`src/rtl/ddr3_rd_arbiter_pkg.sv`:
```
// Shared types and constants for the two-master DDR3 read-path arbiter.
package ddr3_rd_arbiter_pkg;

  localparam int ID_W_DEF   = 4;
  localparam int ADDR_W_DEF = 32;
  localparam int DATA_W_DEF = 32;

  typedef enum logic [1:0] {
    IDLE = 2'd0,
    ADDR = 2'd1,
    DATA = 2'd2
  } state_e;

  localparam logic [1:0] RESP_OKAY   = 2'b00;
  localparam logic [1:0] RESP_SLVERR = 2'b10;

endpackage

```
`src/rtl/ddr3_rd_arbiter_if.sv`:
```
// AXI read address + read data channel pair; master drives AR and R READY.
interface ddr3_rd_arbiter_if
  import ddr3_rd_arbiter_pkg::*;
#(
  parameter int ID_W   = ID_W_DEF,
  parameter int ADDR_W = ADDR_W_DEF,
  parameter int DATA_W = DATA_W_DEF
);
  logic [ID_W-1:0]   RD_ADDR_ID;
  logic [ADDR_W-1:0] RD_ADDR;
  logic [7:0]        RD_ADDR_LEN;
  logic [1:0]        RD_ADDR_BURST;
  logic              RD_ADDR_VALID;
  logic              RD_ADDR_READY;

  logic [ID_W-1:0]   RD_BACK_ID;
  logic [DATA_W-1:0] RD_DATA;
  logic [1:0]        RD_DATA_RESP;
  logic              RD_DATA_LAST;
  logic              RD_DATA_VALID;
  logic              RD_DATA_READY;

  modport master (
    output RD_ADDR_ID, RD_ADDR, RD_ADDR_LEN, RD_ADDR_BURST, RD_ADDR_VALID,
    input  RD_ADDR_READY,
    input  RD_BACK_ID, RD_DATA, RD_DATA_RESP, RD_DATA_LAST, RD_DATA_VALID,
    output RD_DATA_READY
  );

  modport slave (
    input  RD_ADDR_ID, RD_ADDR, RD_ADDR_LEN, RD_ADDR_BURST, RD_ADDR_VALID,
    output RD_ADDR_READY,
    output RD_BACK_ID, RD_DATA, RD_DATA_RESP, RD_DATA_LAST, RD_DATA_VALID,
    input  RD_DATA_READY
  );

endinterface

```
`src/rtl/ddr3_rd_arbiter_rr_arb2.sv`:
```
// Combinational 2-way round-robin pick; the last-grant pointer lives in the caller.
module rr_arb2 (
  input  logic [1:0] i_req,
  input  logic       i_last_grant,
  output logic       o_gnt,
  output logic       o_gnt_valid
);

  always_comb begin
    o_gnt_valid = |i_req;
    case (i_req)
      2'b01:   o_gnt = 1'b0;
      2'b10:   o_gnt = 1'b1;
      2'b11:   o_gnt = ~i_last_grant;
      default: o_gnt = i_last_grant;
    endcase
  end

endmodule

```
`src/rtl/ddr3_rd_arbiter.sv`:
```
// Two-master round-robin arbiter sharing one DDR3 AXI read channel pair.
// One grant per burst: forward the AR, then route R beats until LAST.
module ddr3_rd_arbiter
  import ddr3_rd_arbiter_pkg::*;
#(
  parameter int ID_W   = ID_W_DEF,
  parameter int ADDR_W = ADDR_W_DEF,
  parameter int DATA_W = DATA_W_DEF
) (
  input  logic              clk,
  input  logic              rst,
  ddr3_rd_arbiter_if.slave  m0,
  ddr3_rd_arbiter_if.slave  m1,
  ddr3_rd_arbiter_if.master s,
  output logic              grant_o,
  output logic              busy_o,
  output logic              proto_err
);

  state_e            r_state;
  state_e            w_state_nxt;
  logic              r_grant;
  logic [8:0]        r_beat_cnt;
  logic [7:0]        r_len_q;
  logic              r_proto_err;

  logic              w_arb_gnt;
  logic              w_arb_valid;
  logic [ID_W-1:0]   w_ar_id;
  logic [ADDR_W-1:0] w_ar_addr;
  logic [7:0]        w_ar_len;
  logic [1:0]        w_ar_burst;
  logic              w_ar_valid;
  logic              w_ar_hs;
  logic [ID_W-1:0]   w_r_id;
  logic [DATA_W-1:0] w_r_data;
  logic              w_gnt_rready;
  logic              w_r_hs;
  logic              w_r_err;

  rr_arb2 u_rr_arb2 (
    .i_req        ({m1.RD_ADDR_VALID, m0.RD_ADDR_VALID}),
    .i_last_grant (r_grant),
    .o_gnt        (w_arb_gnt),
    .o_gnt_valid  (w_arb_valid)
  );

  assign w_ar_id      = r_grant ? m1.RD_ADDR_ID    : m0.RD_ADDR_ID;
  assign w_ar_addr    = r_grant ? m1.RD_ADDR       : m0.RD_ADDR;
  assign w_ar_len     = r_grant ? m1.RD_ADDR_LEN   : m0.RD_ADDR_LEN;
  assign w_ar_burst   = r_grant ? m1.RD_ADDR_BURST : m0.RD_ADDR_BURST;
  assign w_ar_valid   = r_grant ? m1.RD_ADDR_VALID : m0.RD_ADDR_VALID;
  assign w_gnt_rready = r_grant ? m1.RD_DATA_READY : m0.RD_DATA_READY;
  assign w_r_id       = s.RD_BACK_ID;
  assign w_r_data     = s.RD_DATA;

  assign w_ar_hs = (r_state == ADDR) && w_ar_valid && s.RD_ADDR_READY;
  assign w_r_hs  = (r_state == DATA) && s.RD_DATA_VALID && w_gnt_rready;
  // A burst is well formed only if LAST lands exactly on beat index LEN.
  assign w_r_err = s.RD_DATA_LAST ? (r_beat_cnt != {1'b0, r_len_q})
                                  : (r_beat_cnt == {1'b0, r_len_q});

  // NOTE: every output is defaulted before the case so no path leaves it unassigned and no latch is inferred.
  always_comb begin
    w_state_nxt      = r_state;
    s.RD_ADDR_ID     = '0;
    s.RD_ADDR        = '0;
    s.RD_ADDR_LEN    = '0;
    s.RD_ADDR_BURST  = '0;
    s.RD_ADDR_VALID  = 1'b0;
    s.RD_DATA_READY  = 1'b0;
    m0.RD_ADDR_READY = 1'b0;
    m0.RD_BACK_ID    = '0;
    m0.RD_DATA       = '0;
    m0.RD_DATA_RESP  = '0;
    m0.RD_DATA_LAST  = 1'b0;
    m0.RD_DATA_VALID = 1'b0;
    m1.RD_ADDR_READY = 1'b0;
    m1.RD_BACK_ID    = '0;
    m1.RD_DATA       = '0;
    m1.RD_DATA_RESP  = '0;
    m1.RD_DATA_LAST  = 1'b0;
    m1.RD_DATA_VALID = 1'b0;
    // Reset silences every handshake in the same cycle it is asserted.
    if (!rst) begin
      case (r_state)
        IDLE: if (w_arb_valid) w_state_nxt = ADDR;
        ADDR: begin
          s.RD_ADDR_ID    = w_ar_id;
          s.RD_ADDR       = w_ar_addr;
          s.RD_ADDR_LEN   = w_ar_len;
          s.RD_ADDR_BURST = w_ar_burst;
          s.RD_ADDR_VALID = w_ar_valid;
          if (r_grant) m1.RD_ADDR_READY = s.RD_ADDR_READY;
          else         m0.RD_ADDR_READY = s.RD_ADDR_READY;
          if (w_ar_hs) w_state_nxt = DATA;
        end
        DATA: begin
          s.RD_DATA_READY = w_gnt_rready;
          if (r_grant) begin
            m1.RD_BACK_ID    = w_r_id;
            m1.RD_DATA       = w_r_data;
            m1.RD_DATA_RESP  = s.RD_DATA_RESP;
            m1.RD_DATA_LAST  = s.RD_DATA_LAST;
            m1.RD_DATA_VALID = s.RD_DATA_VALID;
          end else begin
            m0.RD_BACK_ID    = w_r_id;
            m0.RD_DATA       = w_r_data;
            m0.RD_DATA_RESP  = s.RD_DATA_RESP;
            m0.RD_DATA_LAST  = s.RD_DATA_LAST;
            m0.RD_DATA_VALID = s.RD_DATA_VALID;
          end
          if (w_r_hs && s.RD_DATA_LAST) w_state_nxt = IDLE;
        end
        default: w_state_nxt = IDLE;
      endcase
    end
  end

  // NOTE: sequential state uses non-blocking assignments so every register samples pre-edge values.
  always_ff @(posedge clk) begin
    if (rst) begin
      r_state     <= IDLE;
      r_grant     <= 1'b1;
      r_beat_cnt  <= '0;
      r_len_q     <= '0;
      r_proto_err <= 1'b0;
    end else begin
      r_state <= w_state_nxt;
      if (r_state == IDLE && w_arb_valid) r_grant <= w_arb_gnt;
      if (w_ar_hs) begin
        r_len_q    <= w_ar_len;
        r_beat_cnt <= '0;
      end
      if (w_r_hs) begin
        r_beat_cnt <= r_beat_cnt + 9'd1;
        if (w_r_err) r_proto_err <= 1'b1;
      end
    end
  end

  assign grant_o   = r_grant;
  assign busy_o    = (r_state != IDLE);
  assign proto_err = r_proto_err;

endmodule

```
`src/flat_wrapper.sv`:
```
// flat-port wrapper written by rule: the top's interface ports become plain ports
module ddr3_rd_arbiter_flat import ddr3_rd_arbiter_pkg::*;
#(
  parameter int ID_W   = ID_W_DEF,
  parameter int ADDR_W = ADDR_W_DEF,
  parameter int DATA_W = DATA_W_DEF
)
  (clk, rst, grant_o, busy_o, proto_err, m0_RD_ADDR_ID, m0_RD_ADDR, m0_RD_ADDR_LEN, m0_RD_ADDR_BURST, m0_RD_ADDR_VALID, m0_RD_ADDR_READY, m0_RD_BACK_ID, m0_RD_DATA, m0_RD_DATA_RESP, m0_RD_DATA_LAST, m0_RD_DATA_VALID, m0_RD_DATA_READY, m1_RD_ADDR_ID, m1_RD_ADDR, m1_RD_ADDR_LEN, m1_RD_ADDR_BURST, m1_RD_ADDR_VALID, m1_RD_ADDR_READY, m1_RD_BACK_ID, m1_RD_DATA, m1_RD_DATA_RESP, m1_RD_DATA_LAST, m1_RD_DATA_VALID, m1_RD_DATA_READY, s_RD_ADDR_ID, s_RD_ADDR, s_RD_ADDR_LEN, s_RD_ADDR_BURST, s_RD_ADDR_VALID, s_RD_ADDR_READY, s_RD_BACK_ID, s_RD_DATA, s_RD_DATA_RESP, s_RD_DATA_LAST, s_RD_DATA_VALID, s_RD_DATA_READY);
  ddr3_rd_arbiter_if #(.ID_W(ID_W), .ADDR_W(ADDR_W), .DATA_W(DATA_W)) m0_i ();
  ddr3_rd_arbiter_if #(.ID_W(ID_W), .ADDR_W(ADDR_W), .DATA_W(DATA_W)) m1_i ();
  ddr3_rd_arbiter_if #(.ID_W(ID_W), .ADDR_W(ADDR_W), .DATA_W(DATA_W)) s_i ();
  input  logic clk;
  input  logic rst;
  output logic grant_o;
  output logic busy_o;
  output logic proto_err;
  input wire logic [$bits(m0_i.RD_ADDR_ID)-1:0] m0_RD_ADDR_ID;
  input wire logic [$bits(m0_i.RD_ADDR)-1:0] m0_RD_ADDR;
  input wire logic [$bits(m0_i.RD_ADDR_LEN)-1:0] m0_RD_ADDR_LEN;
  input wire logic [$bits(m0_i.RD_ADDR_BURST)-1:0] m0_RD_ADDR_BURST;
  input wire logic [$bits(m0_i.RD_ADDR_VALID)-1:0] m0_RD_ADDR_VALID;
  output wire logic [$bits(m0_i.RD_ADDR_READY)-1:0] m0_RD_ADDR_READY;
  output wire logic [$bits(m0_i.RD_BACK_ID)-1:0] m0_RD_BACK_ID;
  output wire logic [$bits(m0_i.RD_DATA)-1:0] m0_RD_DATA;
  output wire logic [$bits(m0_i.RD_DATA_RESP)-1:0] m0_RD_DATA_RESP;
  output wire logic [$bits(m0_i.RD_DATA_LAST)-1:0] m0_RD_DATA_LAST;
  output wire logic [$bits(m0_i.RD_DATA_VALID)-1:0] m0_RD_DATA_VALID;
  input wire logic [$bits(m0_i.RD_DATA_READY)-1:0] m0_RD_DATA_READY;
  input wire logic [$bits(m1_i.RD_ADDR_ID)-1:0] m1_RD_ADDR_ID;
  input wire logic [$bits(m1_i.RD_ADDR)-1:0] m1_RD_ADDR;
  input wire logic [$bits(m1_i.RD_ADDR_LEN)-1:0] m1_RD_ADDR_LEN;
  input wire logic [$bits(m1_i.RD_ADDR_BURST)-1:0] m1_RD_ADDR_BURST;
  input wire logic [$bits(m1_i.RD_ADDR_VALID)-1:0] m1_RD_ADDR_VALID;
  output wire logic [$bits(m1_i.RD_ADDR_READY)-1:0] m1_RD_ADDR_READY;
  output wire logic [$bits(m1_i.RD_BACK_ID)-1:0] m1_RD_BACK_ID;
  output wire logic [$bits(m1_i.RD_DATA)-1:0] m1_RD_DATA;
  output wire logic [$bits(m1_i.RD_DATA_RESP)-1:0] m1_RD_DATA_RESP;
  output wire logic [$bits(m1_i.RD_DATA_LAST)-1:0] m1_RD_DATA_LAST;
  output wire logic [$bits(m1_i.RD_DATA_VALID)-1:0] m1_RD_DATA_VALID;
  input wire logic [$bits(m1_i.RD_DATA_READY)-1:0] m1_RD_DATA_READY;
  output wire logic [$bits(s_i.RD_ADDR_ID)-1:0] s_RD_ADDR_ID;
  output wire logic [$bits(s_i.RD_ADDR)-1:0] s_RD_ADDR;
  output wire logic [$bits(s_i.RD_ADDR_LEN)-1:0] s_RD_ADDR_LEN;
  output wire logic [$bits(s_i.RD_ADDR_BURST)-1:0] s_RD_ADDR_BURST;
  output wire logic [$bits(s_i.RD_ADDR_VALID)-1:0] s_RD_ADDR_VALID;
  input wire logic [$bits(s_i.RD_ADDR_READY)-1:0] s_RD_ADDR_READY;
  input wire logic [$bits(s_i.RD_BACK_ID)-1:0] s_RD_BACK_ID;
  input wire logic [$bits(s_i.RD_DATA)-1:0] s_RD_DATA;
  input wire logic [$bits(s_i.RD_DATA_RESP)-1:0] s_RD_DATA_RESP;
  input wire logic [$bits(s_i.RD_DATA_LAST)-1:0] s_RD_DATA_LAST;
  input wire logic [$bits(s_i.RD_DATA_VALID)-1:0] s_RD_DATA_VALID;
  output wire logic [$bits(s_i.RD_DATA_READY)-1:0] s_RD_DATA_READY;
  assign m0_i.RD_ADDR_ID = m0_RD_ADDR_ID;
  assign m0_i.RD_ADDR = m0_RD_ADDR;
  assign m0_i.RD_ADDR_LEN = m0_RD_ADDR_LEN;
  assign m0_i.RD_ADDR_BURST = m0_RD_ADDR_BURST;
  assign m0_i.RD_ADDR_VALID = m0_RD_ADDR_VALID;
  assign m0_RD_ADDR_READY = m0_i.RD_ADDR_READY;
  assign m0_RD_BACK_ID = m0_i.RD_BACK_ID;
  assign m0_RD_DATA = m0_i.RD_DATA;
  assign m0_RD_DATA_RESP = m0_i.RD_DATA_RESP;
  assign m0_RD_DATA_LAST = m0_i.RD_DATA_LAST;
  assign m0_RD_DATA_VALID = m0_i.RD_DATA_VALID;
  assign m0_i.RD_DATA_READY = m0_RD_DATA_READY;
  assign m1_i.RD_ADDR_ID = m1_RD_ADDR_ID;
  assign m1_i.RD_ADDR = m1_RD_ADDR;
  assign m1_i.RD_ADDR_LEN = m1_RD_ADDR_LEN;
  assign m1_i.RD_ADDR_BURST = m1_RD_ADDR_BURST;
  assign m1_i.RD_ADDR_VALID = m1_RD_ADDR_VALID;
  assign m1_RD_ADDR_READY = m1_i.RD_ADDR_READY;
  assign m1_RD_BACK_ID = m1_i.RD_BACK_ID;
  assign m1_RD_DATA = m1_i.RD_DATA;
  assign m1_RD_DATA_RESP = m1_i.RD_DATA_RESP;
  assign m1_RD_DATA_LAST = m1_i.RD_DATA_LAST;
  assign m1_RD_DATA_VALID = m1_i.RD_DATA_VALID;
  assign m1_i.RD_DATA_READY = m1_RD_DATA_READY;
  assign s_RD_ADDR_ID = s_i.RD_ADDR_ID;
  assign s_RD_ADDR = s_i.RD_ADDR;
  assign s_RD_ADDR_LEN = s_i.RD_ADDR_LEN;
  assign s_RD_ADDR_BURST = s_i.RD_ADDR_BURST;
  assign s_RD_ADDR_VALID = s_i.RD_ADDR_VALID;
  assign s_i.RD_ADDR_READY = s_RD_ADDR_READY;
  assign s_i.RD_BACK_ID = s_RD_BACK_ID;
  assign s_i.RD_DATA = s_RD_DATA;
  assign s_i.RD_DATA_RESP = s_RD_DATA_RESP;
  assign s_i.RD_DATA_LAST = s_RD_DATA_LAST;
  assign s_i.RD_DATA_VALID = s_RD_DATA_VALID;
  assign s_RD_DATA_READY = s_i.RD_DATA_READY;
  ddr3_rd_arbiter #(.ID_W(ID_W), .ADDR_W(ADDR_W), .DATA_W(DATA_W)) u_core (.clk(clk), .rst(rst), .m0(m0_i), .m1(m1_i), .s(s_i), .grant_o(grant_o), .busy_o(busy_o), .proto_err(proto_err));
endmodule
```
`config.mk`:
```
export PLATFORM = asap7
export DESIGN_NAME = ddr3_rd_arbiter_flat
export DESIGN_NICKNAME = d
export VERILOG_FILES = /design/src/rtl/ddr3_rd_arbiter_pkg.sv /design/src/rtl/ddr3_rd_arbiter_if.sv /design/src/rtl/ddr3_rd_arbiter_rr_arb2.sv /design/src/rtl/ddr3_rd_arbiter.sv /design/src/flat_wrapper.sv
export SDC_FILE = /design/constraint.sdc
export NUM_CORES = 1
export LEC_CHECK = 0
export ABC_AREA = 1
export BUFFER_PORTS_ARGS = -buffer_cell BUFx2_ASAP7_75t_R
export CAP_MARGIN = 20
export CORE_ASPECT_RATIO = 0.9
export CORE_UTILIZATION = 46
export CORNER = TC
export CTS_BUF_LIST = BUFx8_ASAP7_75t_R
export CTS_CLUSTER_DIAMETER = 50
export DETAILED_ROUTE_END_ITERATION = 10
export PLACE_DENSITY = 0.9
export SYNTH_ARGS = -nofsm -noshare
export SYNTH_HDL_FRONTEND = slang
export SYNTH_SLANG_ARGS = --single-unit
```
`constraint.sdc`:
```
# times in ps, capacitances in fF
create_clock -name clk -period 610 [get_ports clk]
set_input_delay 61 -clock clk [delete_from_list [all_inputs] [get_ports clk]]
set_output_delay 61 -clock clk [all_outputs]
set_load 10 [all_outputs]
```
==> impl_metrics.py, run 1 <==
metrics = {
    "outcome": {
        "outcome": "finished clean",
    },
    "layout": {
        "fin_cells": 724,
        "area_delta_synth_final_pct": 45.9,
        "drive_gt1_share_pct": 60.9,
        "fillers": 488,
        "layout.cells.most_common_list": "BUFx2, AND2x2, AND3x1",
        "multi_input_area_sq_um": 32.4,
        "seqCellArea_sq_um": 6.12,
        "final_common_cell": "BUFx2",
        "nNetsFinal": 798,
        "antenna_cells": 0,
    },
    "yosys": {
        "ys_seq_area_share_pct": 14.3,
        "syn_inst": 416,
        "yosys.area.top_type_share_pct": 18.8,
        "yosysWarnings": 1,
        "synth.distinct_cells": 29,
        "syn_nets": 555,
        "yosys.area.top_type": "AND2x2",
        "yosys-top-cells-area": "AND2x2, AND3x1, DFFHQNx1",
        "syn_area_sq_um": 42.8,
        "ys_ff_latch": 21,
        "synth_area_per_cell_sq_um": 0.103,
    },
    "cts": {
        "cts_setup_buffers": 0,
        "cts_hold_buffers": 0,
        "cts_tree": "built",
        "clk_pin_slew_ps": 18,
        "clockRootBuffer": "BUFx8",
        "h-tree-depth": 1,
        "cts_buffer_depth": 2,
        "insertion_delay_ps": 46,
        "cts_resized": 0,
        "cts_made_buffers": 3,
        "clock-sinks": 21,
    },
    "place": {
        "dp_hpwl_um": 1270,
        "place_ws_ps": 202,
        "dp_cells": 720,
        "gp_congestion": 0.596,
        "io_buffer_count": 271,
    },
    "timing": {
        "final.setup.tns_ps": 0,
        "fin_ws_ps": 156,
        "finClkSkew_ps": 2.57,
        "fin_crit_sh_pct": 74.5,
        "timing.hold.ws_ps": 42.0,
        "finalSetupViolations": 0,
        "max_freq_mhz": 2200,
        "grt_setup_unrepaired": "no",
        "worstMarginPinSlew_ps": 281,
        "period_needed_ps": 454,
        "max-slew-margin-rel_pct": 12.1,
        "hold_viol": 0,
        "slew_viol_final": 0,
    },
    "power_and_ir_drop": {
        "vdd_drop_max_mv": 1.14,
        "total_power_uw": 191,
        "leakage_uw": 0.0657,
        "p_per_area_nw_per_um2": 3050,
    },
    "grt": {
        "grt_use_m3_pct": 24.5,
        "grt_pass1_wl_um": 2200,
        "grt_use_m2_pct": 25.4,
        "grt_max_degree": 83,
        "grt.overflow.total": 0,
        "grt_pass1_vias": 4433,
        "track_usage_pct": 12.5,
        "busiest_layer": "M2",
        "use_m4_pct": 5.84,
    },
    "worst_setup_path": {
        "crit_path_max_fanout": 42,
        "worstReg2RegEnd": "u_core.r_beat_cnt[0]",
        "r2r-start": "u_core.r_state[0]",
        "endpoint": "m0_RD_DATA[25]",
        "cp.depth": 4,
        "ff2ff_path_depth": 7,
        "crit_required_ps": 549,
        "cp.arrival_ps": 393,
        "slowest_stage": "NOR2x1",
        "worst-path-buf-inv": 2,
        "critPathKind": "flop to primary output",
        "crit_family": "simple AND/OR/NAND/NOR gates",
        "cp-end-kind": "primary output",
        "worstSetupStartpoint": "u_core.grant_o",
        "startpoint_type": "flop",
        "max_stage_delay_ps": 120,
        "ff2ff_setup_slack_ps": 205,
        "crit_chain": "INVx2 > NOR2x1 > AND3x1 > BUFx2",
    },
    "flow_run": {
        "maxCapViolations": 0,
    },
    "hold_path": {
        "worstHoldStart": "m1_RD_ADDR_VALID",
        "hp-class": "input port to flop",
    },
    "drt": {
        "firstDrtPassIters": 4,
        "num_vias": 4746,
        "drc": 0,
        "viasPerCell": 6.56,
        "wl_per_cell_um": 2.05,
        "first_iter_violations": 124,
        "drtAntennaViolNets": 0,
        "wirelength_um": 1490,
    },
    "floorplanning": {
        "dieHeight_um": 11.1,
        "ios": 272,
        "coreArea_sq_um": 90.0,
        "placementRows": 33,
        "die_w_um": 12.2,
        "initial_utilization_pct": 47.5,
        "dieArea_sq_um": 136,
    },
}
## worst min-delay path: cells and delay by family
family                 cells  cell delay [ps]
AOI/OAI and AO/OA          1                9
and+or+nand+nor            1               14
buffers and inverters      1               18
## cells in the mapped netlist, drive strengths merged
master   n
AND2    93
AOI211   5
AO22     1
AOI21   22
OR3      1
NAND2   20
AND3    91
NAND3    9
OA211    1
INV     27
NOR2    18
AND4     1
AOI22    2
OA21     9
AO21    44
DFFHQN  21
OAI21    3
NOR3     3
BUF     36
XOR2     6
XNOR2    3
## worst min path at each step
stage,end,slack [ps],cells after the start
finish,u_core.grant_o,42,3
global route,u_core.grant_o,44,3
CTS,u_core.grant_o,43,3
detailed placement,u_core.proto_err,54,1
global placement,u_core.proto_err,54,1
floorplan,u_core.proto_err,52,1
## final cells by class
type / instances / share of cell area, %
Tap cell: 66 / 3.08
Multi-Input combinational cell: 332 / 52.0
Timing Repair Buffer: 274 / 32.1
Sequential cell: 21 / 9.81
Inverter: 27 / 2.08
Clock inverter: 1 / 0.140
Clock buffer: 3 / 0.841
## state kept, by name (all words and copies together) (netlist names)
| name | count |
|---|---|
| u_core.grant_o | 1 |
| u_core.proto_err | 1 |
| u_core.r_len_q | 8 |
| u_core.r_beat_cnt | 9 |
| u_core.r_state | 2 |
## stage by stage
| stage | util, % | instance area, sq um |
|---|---|---|
| finish | 69.4 | 62.4 |
| global route | 69.4 | 62.4 |
| CTS | 69.4 | 62.4 |
| detailed placement | 68.7 | 61.8 |
| global placement | 68.7 | 61.8 |
| floorplan | - | 42.8 |
## logic make-up after synthesis
| logic type | Yosys count | share of synthesized area (%) |
|---|---|---|
| simple gates | 236 | 51.2 |
| buf+inv | 63 | 9.88 |
| compound gates | 87 | 21.3 |
| flops | 21 | 14.3 |
| xor+xnor | 9 | 3.37 |
## power by group
part / leakage, uW / internal, uW / total [uW] / switching [uW]
sequential: 0.00463 / 43.6 / 46.5 / 2.88
clock: 0.000819 / 17.6 / 31.5 / 14.0
combinational: 0.0603 / 44.9 / 113 / 67.6
total: 0.0657 / 106 / 191 / 84.4
## metal layers
metal / part of all wire, % / routed length [um]
M4: 15 / 222
M3: 45 / 665
M2: 32 / 475
M6: 0 / 0
M5: 8.3 / 123
M7: 0 / 0
Power figures use the tool's default switching activity.
==> run 2: changes to the inputs <==
--- a/config.mk
+++ b/config.mk
@@ -9,12 +9,12 @@
 export BUFFER_PORTS_ARGS = -buffer_cell BUFx2_ASAP7_75t_R
 export CAP_MARGIN = 20
 export CORE_ASPECT_RATIO = 0.9
-export CORE_UTILIZATION = 46
+export CORE_UTILIZATION = 39
 export CORNER = TC
 export CTS_BUF_LIST = BUFx8_ASAP7_75t_R
 export CTS_CLUSTER_DIAMETER = 50
 export DETAILED_ROUTE_END_ITERATION = 10
-export PLACE_DENSITY = 0.9
+export PLACE_DENSITY = 0.81
 export SYNTH_ARGS = -nofsm -noshare
 export SYNTH_HDL_FRONTEND = slang
 export SYNTH_SLANG_ARGS = --single-unit
==> constraint.sdc (replaced) <==
# times in ps, capacitances in fF
create_clock -name clk -period 400 [get_ports clk]
set_input_delay 40 -clock clk [delete_from_list [all_inputs] [get_ports clk]]
set_output_delay 40 -clock clk [all_outputs]
set_load 10 [all_outputs]
==> run 2 against run 1 <==
First-iteration DRC count fell by 19%. Worst setup slack got worse by 110 ps. Sequential share of layout area fell by 0.086 points. Cell count rose by 1.4%. Flip-flop and latch count did not move. Clock skew fell by 0.56 ps. Via count fell by 0.99%. Non-clock buffer count rose by 4. Hold slack got worse by 20 ps. Critical path type unchanged. Critical endpoint is now s_RD_ADDR_LEN[3].
==> impl_metrics.py, run 2 (synthesized netlist as in run 1, its figures left out) <==
metrics = {
    "outcome": {
        "outcome": "finished clean",
    },
    "grt": {
        "grt_max_degree": 71,
        "grt.overflow.total": 0,
        "track_usage_pct": 10.5,
        "grt_pass1_wl_um": 2130,
        "grt_pass1_vias": 4459,
    },
    "power_and_ir_drop": {
        "leakage_uw": 0.0664,
        "vdd_drop_max_mv": 2.04,
        "p_per_area_nw_per_um2": 4600,
    },
    "drt": {
        "wl_per_cell_um": 1.96,
        "firstDrtPassIters": 3,
        "viasPerCell": 6.40,
        "drtAntennaViolNets": 0,
        "drc": 0,
        "num_vias": 4699,
        "first_iter_violations": 100,
        "wirelength_um": 1440,
    },
    "timing": {
        "grt_setup_unrepaired": "no",
        "finalSetupViolations": 0,
        "hold_viol": 0,
        "timing.hold.ws_ps": 22.1,
        "slew_viol_final": 0,
        "worstMarginPinSlew_ps": 144,
        "fin_crit_sh_pct": 88.7,
        "fin_ws_ps": 45.3,
        "max_freq_mhz": 2820,
        "finClkSkew_ps": 2.01,
        "period_needed_ps": 355,
        "final.setup.tns_ps": 0,
        "max-slew-margin-rel_pct": 54.9,
    },
    "worst_setup_path": {
        "startpoint_type": "flop",
        "cp-end-kind": "primary output",
        "cp.arrival_ps": 315,
        "crit_path_max_fanout": 39,
        "crit_required_ps": 360,
        "critPathKind": "flop to primary output",
    },
    "cts": {
        "cts_tree": "built",
        "insertion_delay_ps": 46,
        "cts_resized": 0,
        "clockRootBuffer": "BUFx8",
        "cts_setup_buffers": 0,
        "clk_pin_slew_ps": 16,
        "cts_made_buffers": 3,
        "clock-sinks": 21,
        "cts_buffer_depth": 2,
        "h-tree-depth": 1,
        "cts_hold_buffers": 0,
    },
    "hold_path": {
        "hp-class": "input port to flop",
    },
    "layout": {
        "largestRegisters": "u_core.r_beat_cnt: 9 flops, u_core.r_len_q: 8 flops, u_core.r_state: 2 flops",
        "nNetsFinal": 802,
        "area_delta_synth_final_pct": 47.2,
        "regMostFlops": "u_core.r_beat_cnt",
        "final_common_cell": "BUFx2",
        "drive_gt1_share_pct": 61.2,
        "layout.cells.most_common_list": "BUFx2, AND2x2, AND3x1",
        "largest_register_ffs": 9,
        "antenna_cells": 0,
    },
    "floorplanning": {
        "initial_utilization_pct": 40.1,
        "dieArea_sq_um": 156,
        "coreArea_sq_um": 107,
        "placementRows": 36,
        "dieHeight_um": 11.9,
        "die_w_um": 13.0,
        "ios": 272,
    },
    "place": {
        "place_ws_ps": 98.8,
        "dp_hpwl_um": 1220,
        "gp_congestion": 0.591,
        "io_buffer_count": 271,
    },
    "flow_run": {
        "maxCapViolations": 0,
    },
}
run 2: changes by cell type in the layout (fill, tap and decap cells not counted):
cell,delta
BUFx3,+3
BUFx6f,+1
INVx2,+1
INVx4,-1
run 2: worst paths after layout:
path / startpoint / end / slack (ps) / cells after the start
setup / recovery: u_core.r_state[0] / s_RD_ADDR_LEN[3] / 45 / 6
hold / removal: m1_RD_ADDR_VALID / u_core.grant_o / 22 / 3
setup reg to reg: u_core.r_state[0] / u_core.r_beat_cnt[8] / 111 / 8
hold reg to reg: u_core.proto_err / u_core.proto_err / 56 / 1
run 2: area by class of cell:
| cell class | count | area (sq um) |
|---|---|---|
| inverters | 27 | 1.30 |
| flip-flops and latches | 21 | 6.12 |
| clock inverters | 1 | 0.0583 |
| multi-input cells | 332 | 32.4 |
| fillers | 579 | 43.6 |
| repair buffers | 278 | 20.4 |
| clock buffers | 3 | 0.525 |
| well taps | 72 | 2.10 |
run 2: power by group:
part / switching, uW / leakage (uW) / internal, uW
Sequential: 3.49 / 0.00463 / 66.6
Combinational: 103 / 0.0610 / 69.3
Clock: 20.7 / 0.000767 / 26.2
Total: 128 / 0.0664 / 162
run 2: per-layer routing:
layer  track usage [%]  vias to the layer above  wire length [um]
M5                5.35                        0               145
M4                3.85                      176               205
M2                22.2                     2256               459
M6                   0                        0                 0
M7                   0                        -                 0
M1                   -                     1878                 -
M3                20.2                      389               625
run 2: worst max-delay path, cell delays in order (launching register included):
cell      delay (ps)
DFFHQNx1          66
INVx2             20
AND3x1            27
BUFx3             44
INVx2             42
NOR2x1            18
BUFx2             41
run 2: through the flow:
stage / total power [uW] / std cells / utilization (%) / instance area, sq um
2_1_floorplan: 206 / 416 / - / 42.8
3_3_place_gp: 244 / 730 / 58.5 / 62.4
3_5_place_dp: 245 / 730 / 58.5 / 62.4
4_1_cts: 291 / 734 / 59.1 / 63.0
5_1_grt: 299 / 734 / 59.1 / 63.0
6_report: 290 / 734 / 59.1 / 63.0
==> run 3: changes to the inputs <==
--- a/config.mk
+++ b/config.mk
@@ -15,6 +15,7 @@
 export CTS_CLUSTER_DIAMETER = 50
 export DETAILED_ROUTE_END_ITERATION = 10
 export PLACE_DENSITY = 0.81
+export RECOVER_POWER = 50
 export SYNTH_ARGS = -nofsm -noshare
 export SYNTH_HDL_FRONTEND = slang
 export SYNTH_SLANG_ARGS = --single-unit
==> run 3 against run 2 <==
Wire length about the same. Clock power about the same. Total power down 0.48%. Flip-flop and latch count unchanged. Cell count unchanged. Die area unchanged. Sequential share of layout area about the same. Utilization down 0.26 points. Fmax down 2.7%. Global-route usage unchanged. Largest cell class unchanged.
==> impl_metrics.py, run 3 (synthesized netlist as in run 1, its figures left out) <==
metrics = {
    "layout": {
        "seqCellArea_sq_um": 6.12,
        "fillers": 584,
        "multi_input_area_sq_um": 32.2,
        "fin_util_pct": 58.8,
        "drive_gt1_share_pct": 60.4,
        "regMostFlops": "u_core.r_beat_cnt",
        "area_delta_synth_final_pct": 46.5,
        "final_common_cell": "BUFx2",
        "layout.cells.most_common_list": "BUFx2, AND2x2, AND3x1",
        "antenna_cells": 0,
        "largest_register_ffs": 9,
        "nNetsFinal": 802,
        "final_area_sq_um": 62.7,
        "largestRegisters": "u_core.r_beat_cnt: 9 flops, u_core.r_len_q: 8 flops, u_core.r_state: 2 flops",
    },
    "power_and_ir_drop": {
        "leakage_uw": 0.0660,
        "vdd_drop_max_mv": 2.04,
        "p_per_area_nw_per_um2": 4600,
    },
    "cts": {
        "cts_setup_buffers": 0,
        "clockRootBuffer": "BUFx8",
        "clk_pin_slew_ps": 16,
        "cts_made_buffers": 3,
        "h-tree-depth": 1,
        "cts_buffer_depth": 2,
        "clock-sinks": 21,
        "insertion_delay_ps": 46,
        "cts_hold_buffers": 0,
        "cts_tree": "built",
        "cts_resized": 0,
    },
    "worst_setup_path": {
        "cp.arrival_ps": 324,
        "critPathKind": "flop to primary output",
        "cp-end-kind": "primary output",
        "startpoint_type": "flop",
        "crit_required_ps": 360,
        "crit_path_max_fanout": 70,
    },
    "timing": {
        "grt_setup_unrepaired": "no",
        "finClkSkew_ps": 1.99,
        "fin_crit_sh_pct": 91.1,
        "finalSetupViolations": 0,
        "timing.hold.ws_ps": 22.0,
        "hold_viol": 0,
        "slew_viol_final": 0,
        "final.setup.tns_ps": 0,
        "worstMarginPinSlew_ps": 169,
        "max-slew-margin-rel_pct": 47.2,
        "max_freq_mhz": 2740,
        "period_needed_ps": 364,
    },
    "outcome": {
        "outcome": "finished clean",
    },
    "grt": {
        "grt.overflow.total": 0,
        "grt_max_degree": 71,
        "track_usage_pct": 10.5,
        "grt_pass1_wl_um": 2130,
        "grt_pass1_vias": 4459,
    },
    "floorplanning": {
        "coreArea_sq_um": 107,
        "ios": 272,
        "dieHeight_um": 11.9,
        "placementRows": 36,
        "initial_utilization_pct": 40.1,
        "dieArea_sq_um": 156,
        "die_w_um": 13.0,
    },
    "drt": {
        "wl_per_cell_um": 1.96,
        "viasPerCell": 6.41,
        "drtAntennaViolNets": 0,
        "firstDrtPassIters": 3,
        "num_vias": 4703,
        "drc": 0,
        "wirelength_um": 1440,
        "first_iter_violations": 104,
    },
    "place": {
        "place_area_sq_um": 62.4,
        "io_buffer_count": 271,
        "dp_hpwl_um": 1220,
        "gp_congestion": 0.591,
    },
    "flow_run": {
        "maxCapViolations": 0,
    },
    "hold_path": {
        "hp-class": "input port to flop",
    },
}
-- run 3: final timing paths --
check                    start                    to  slack (ps)  cells past startpoint
max          u_core.r_state[1]        m0_RD_DATA[10]          36                      4
min           m1_RD_ADDR_VALID        u_core.grant_o          22                      3
max reg2reg  u_core.r_state[1]  u_core.r_beat_cnt[8]          55                      7
min reg2reg   u_core.proto_err      u_core.proto_err          57                      1
-- run 3: power by group --
group          switching, uW  internal (uW)
sequential              3.23           66.6
clock                   20.6           26.2
combinational            103           68.8
-- run 3: per-stage QoR --
step	power, uW	instances	worst slack, ps
floorplan	206	416	117
global placement	244	730	98.2
detailed placement	245	730	98.8
CTS	291	734	48.7
global route	298	734	26.7
finish	288	734	35.7
-- run 3: critical path, stage by stage (launching register included) --
cell      delay [ps]
DFFHQNx1          68
NOR2x1            56
BUFx6f            56
AND3x1            41
BUFx2             40
-- run 3: routing by layer --
| layer | routed length, um | global-route usage [%] | up-vias |
|---|---|---|---|
| M3 | 625 | 20.2 | 397 |
| M6 | 0 | 0 | 0 |
| M5 | 145 | 5.35 | 0 |
| M2 | 457 | 22.2 | 2252 |
| M4 | 207 | 3.85 | 176 |
| M1 | - | - | 1878 |
| M7 | 0 | 0 | - |
-- run 3: area by class of cell --
class | instances | area share [%]
clock inverters | 1 | 0.0930
inverters | 27 | 2.05
repair buffers | 278 | 32.5
well taps | 72 | 3.35
clock buffers | 3 | 0.837
multi-input cells | 332 | 51.4
flip-flops and latches | 21 | 9.77
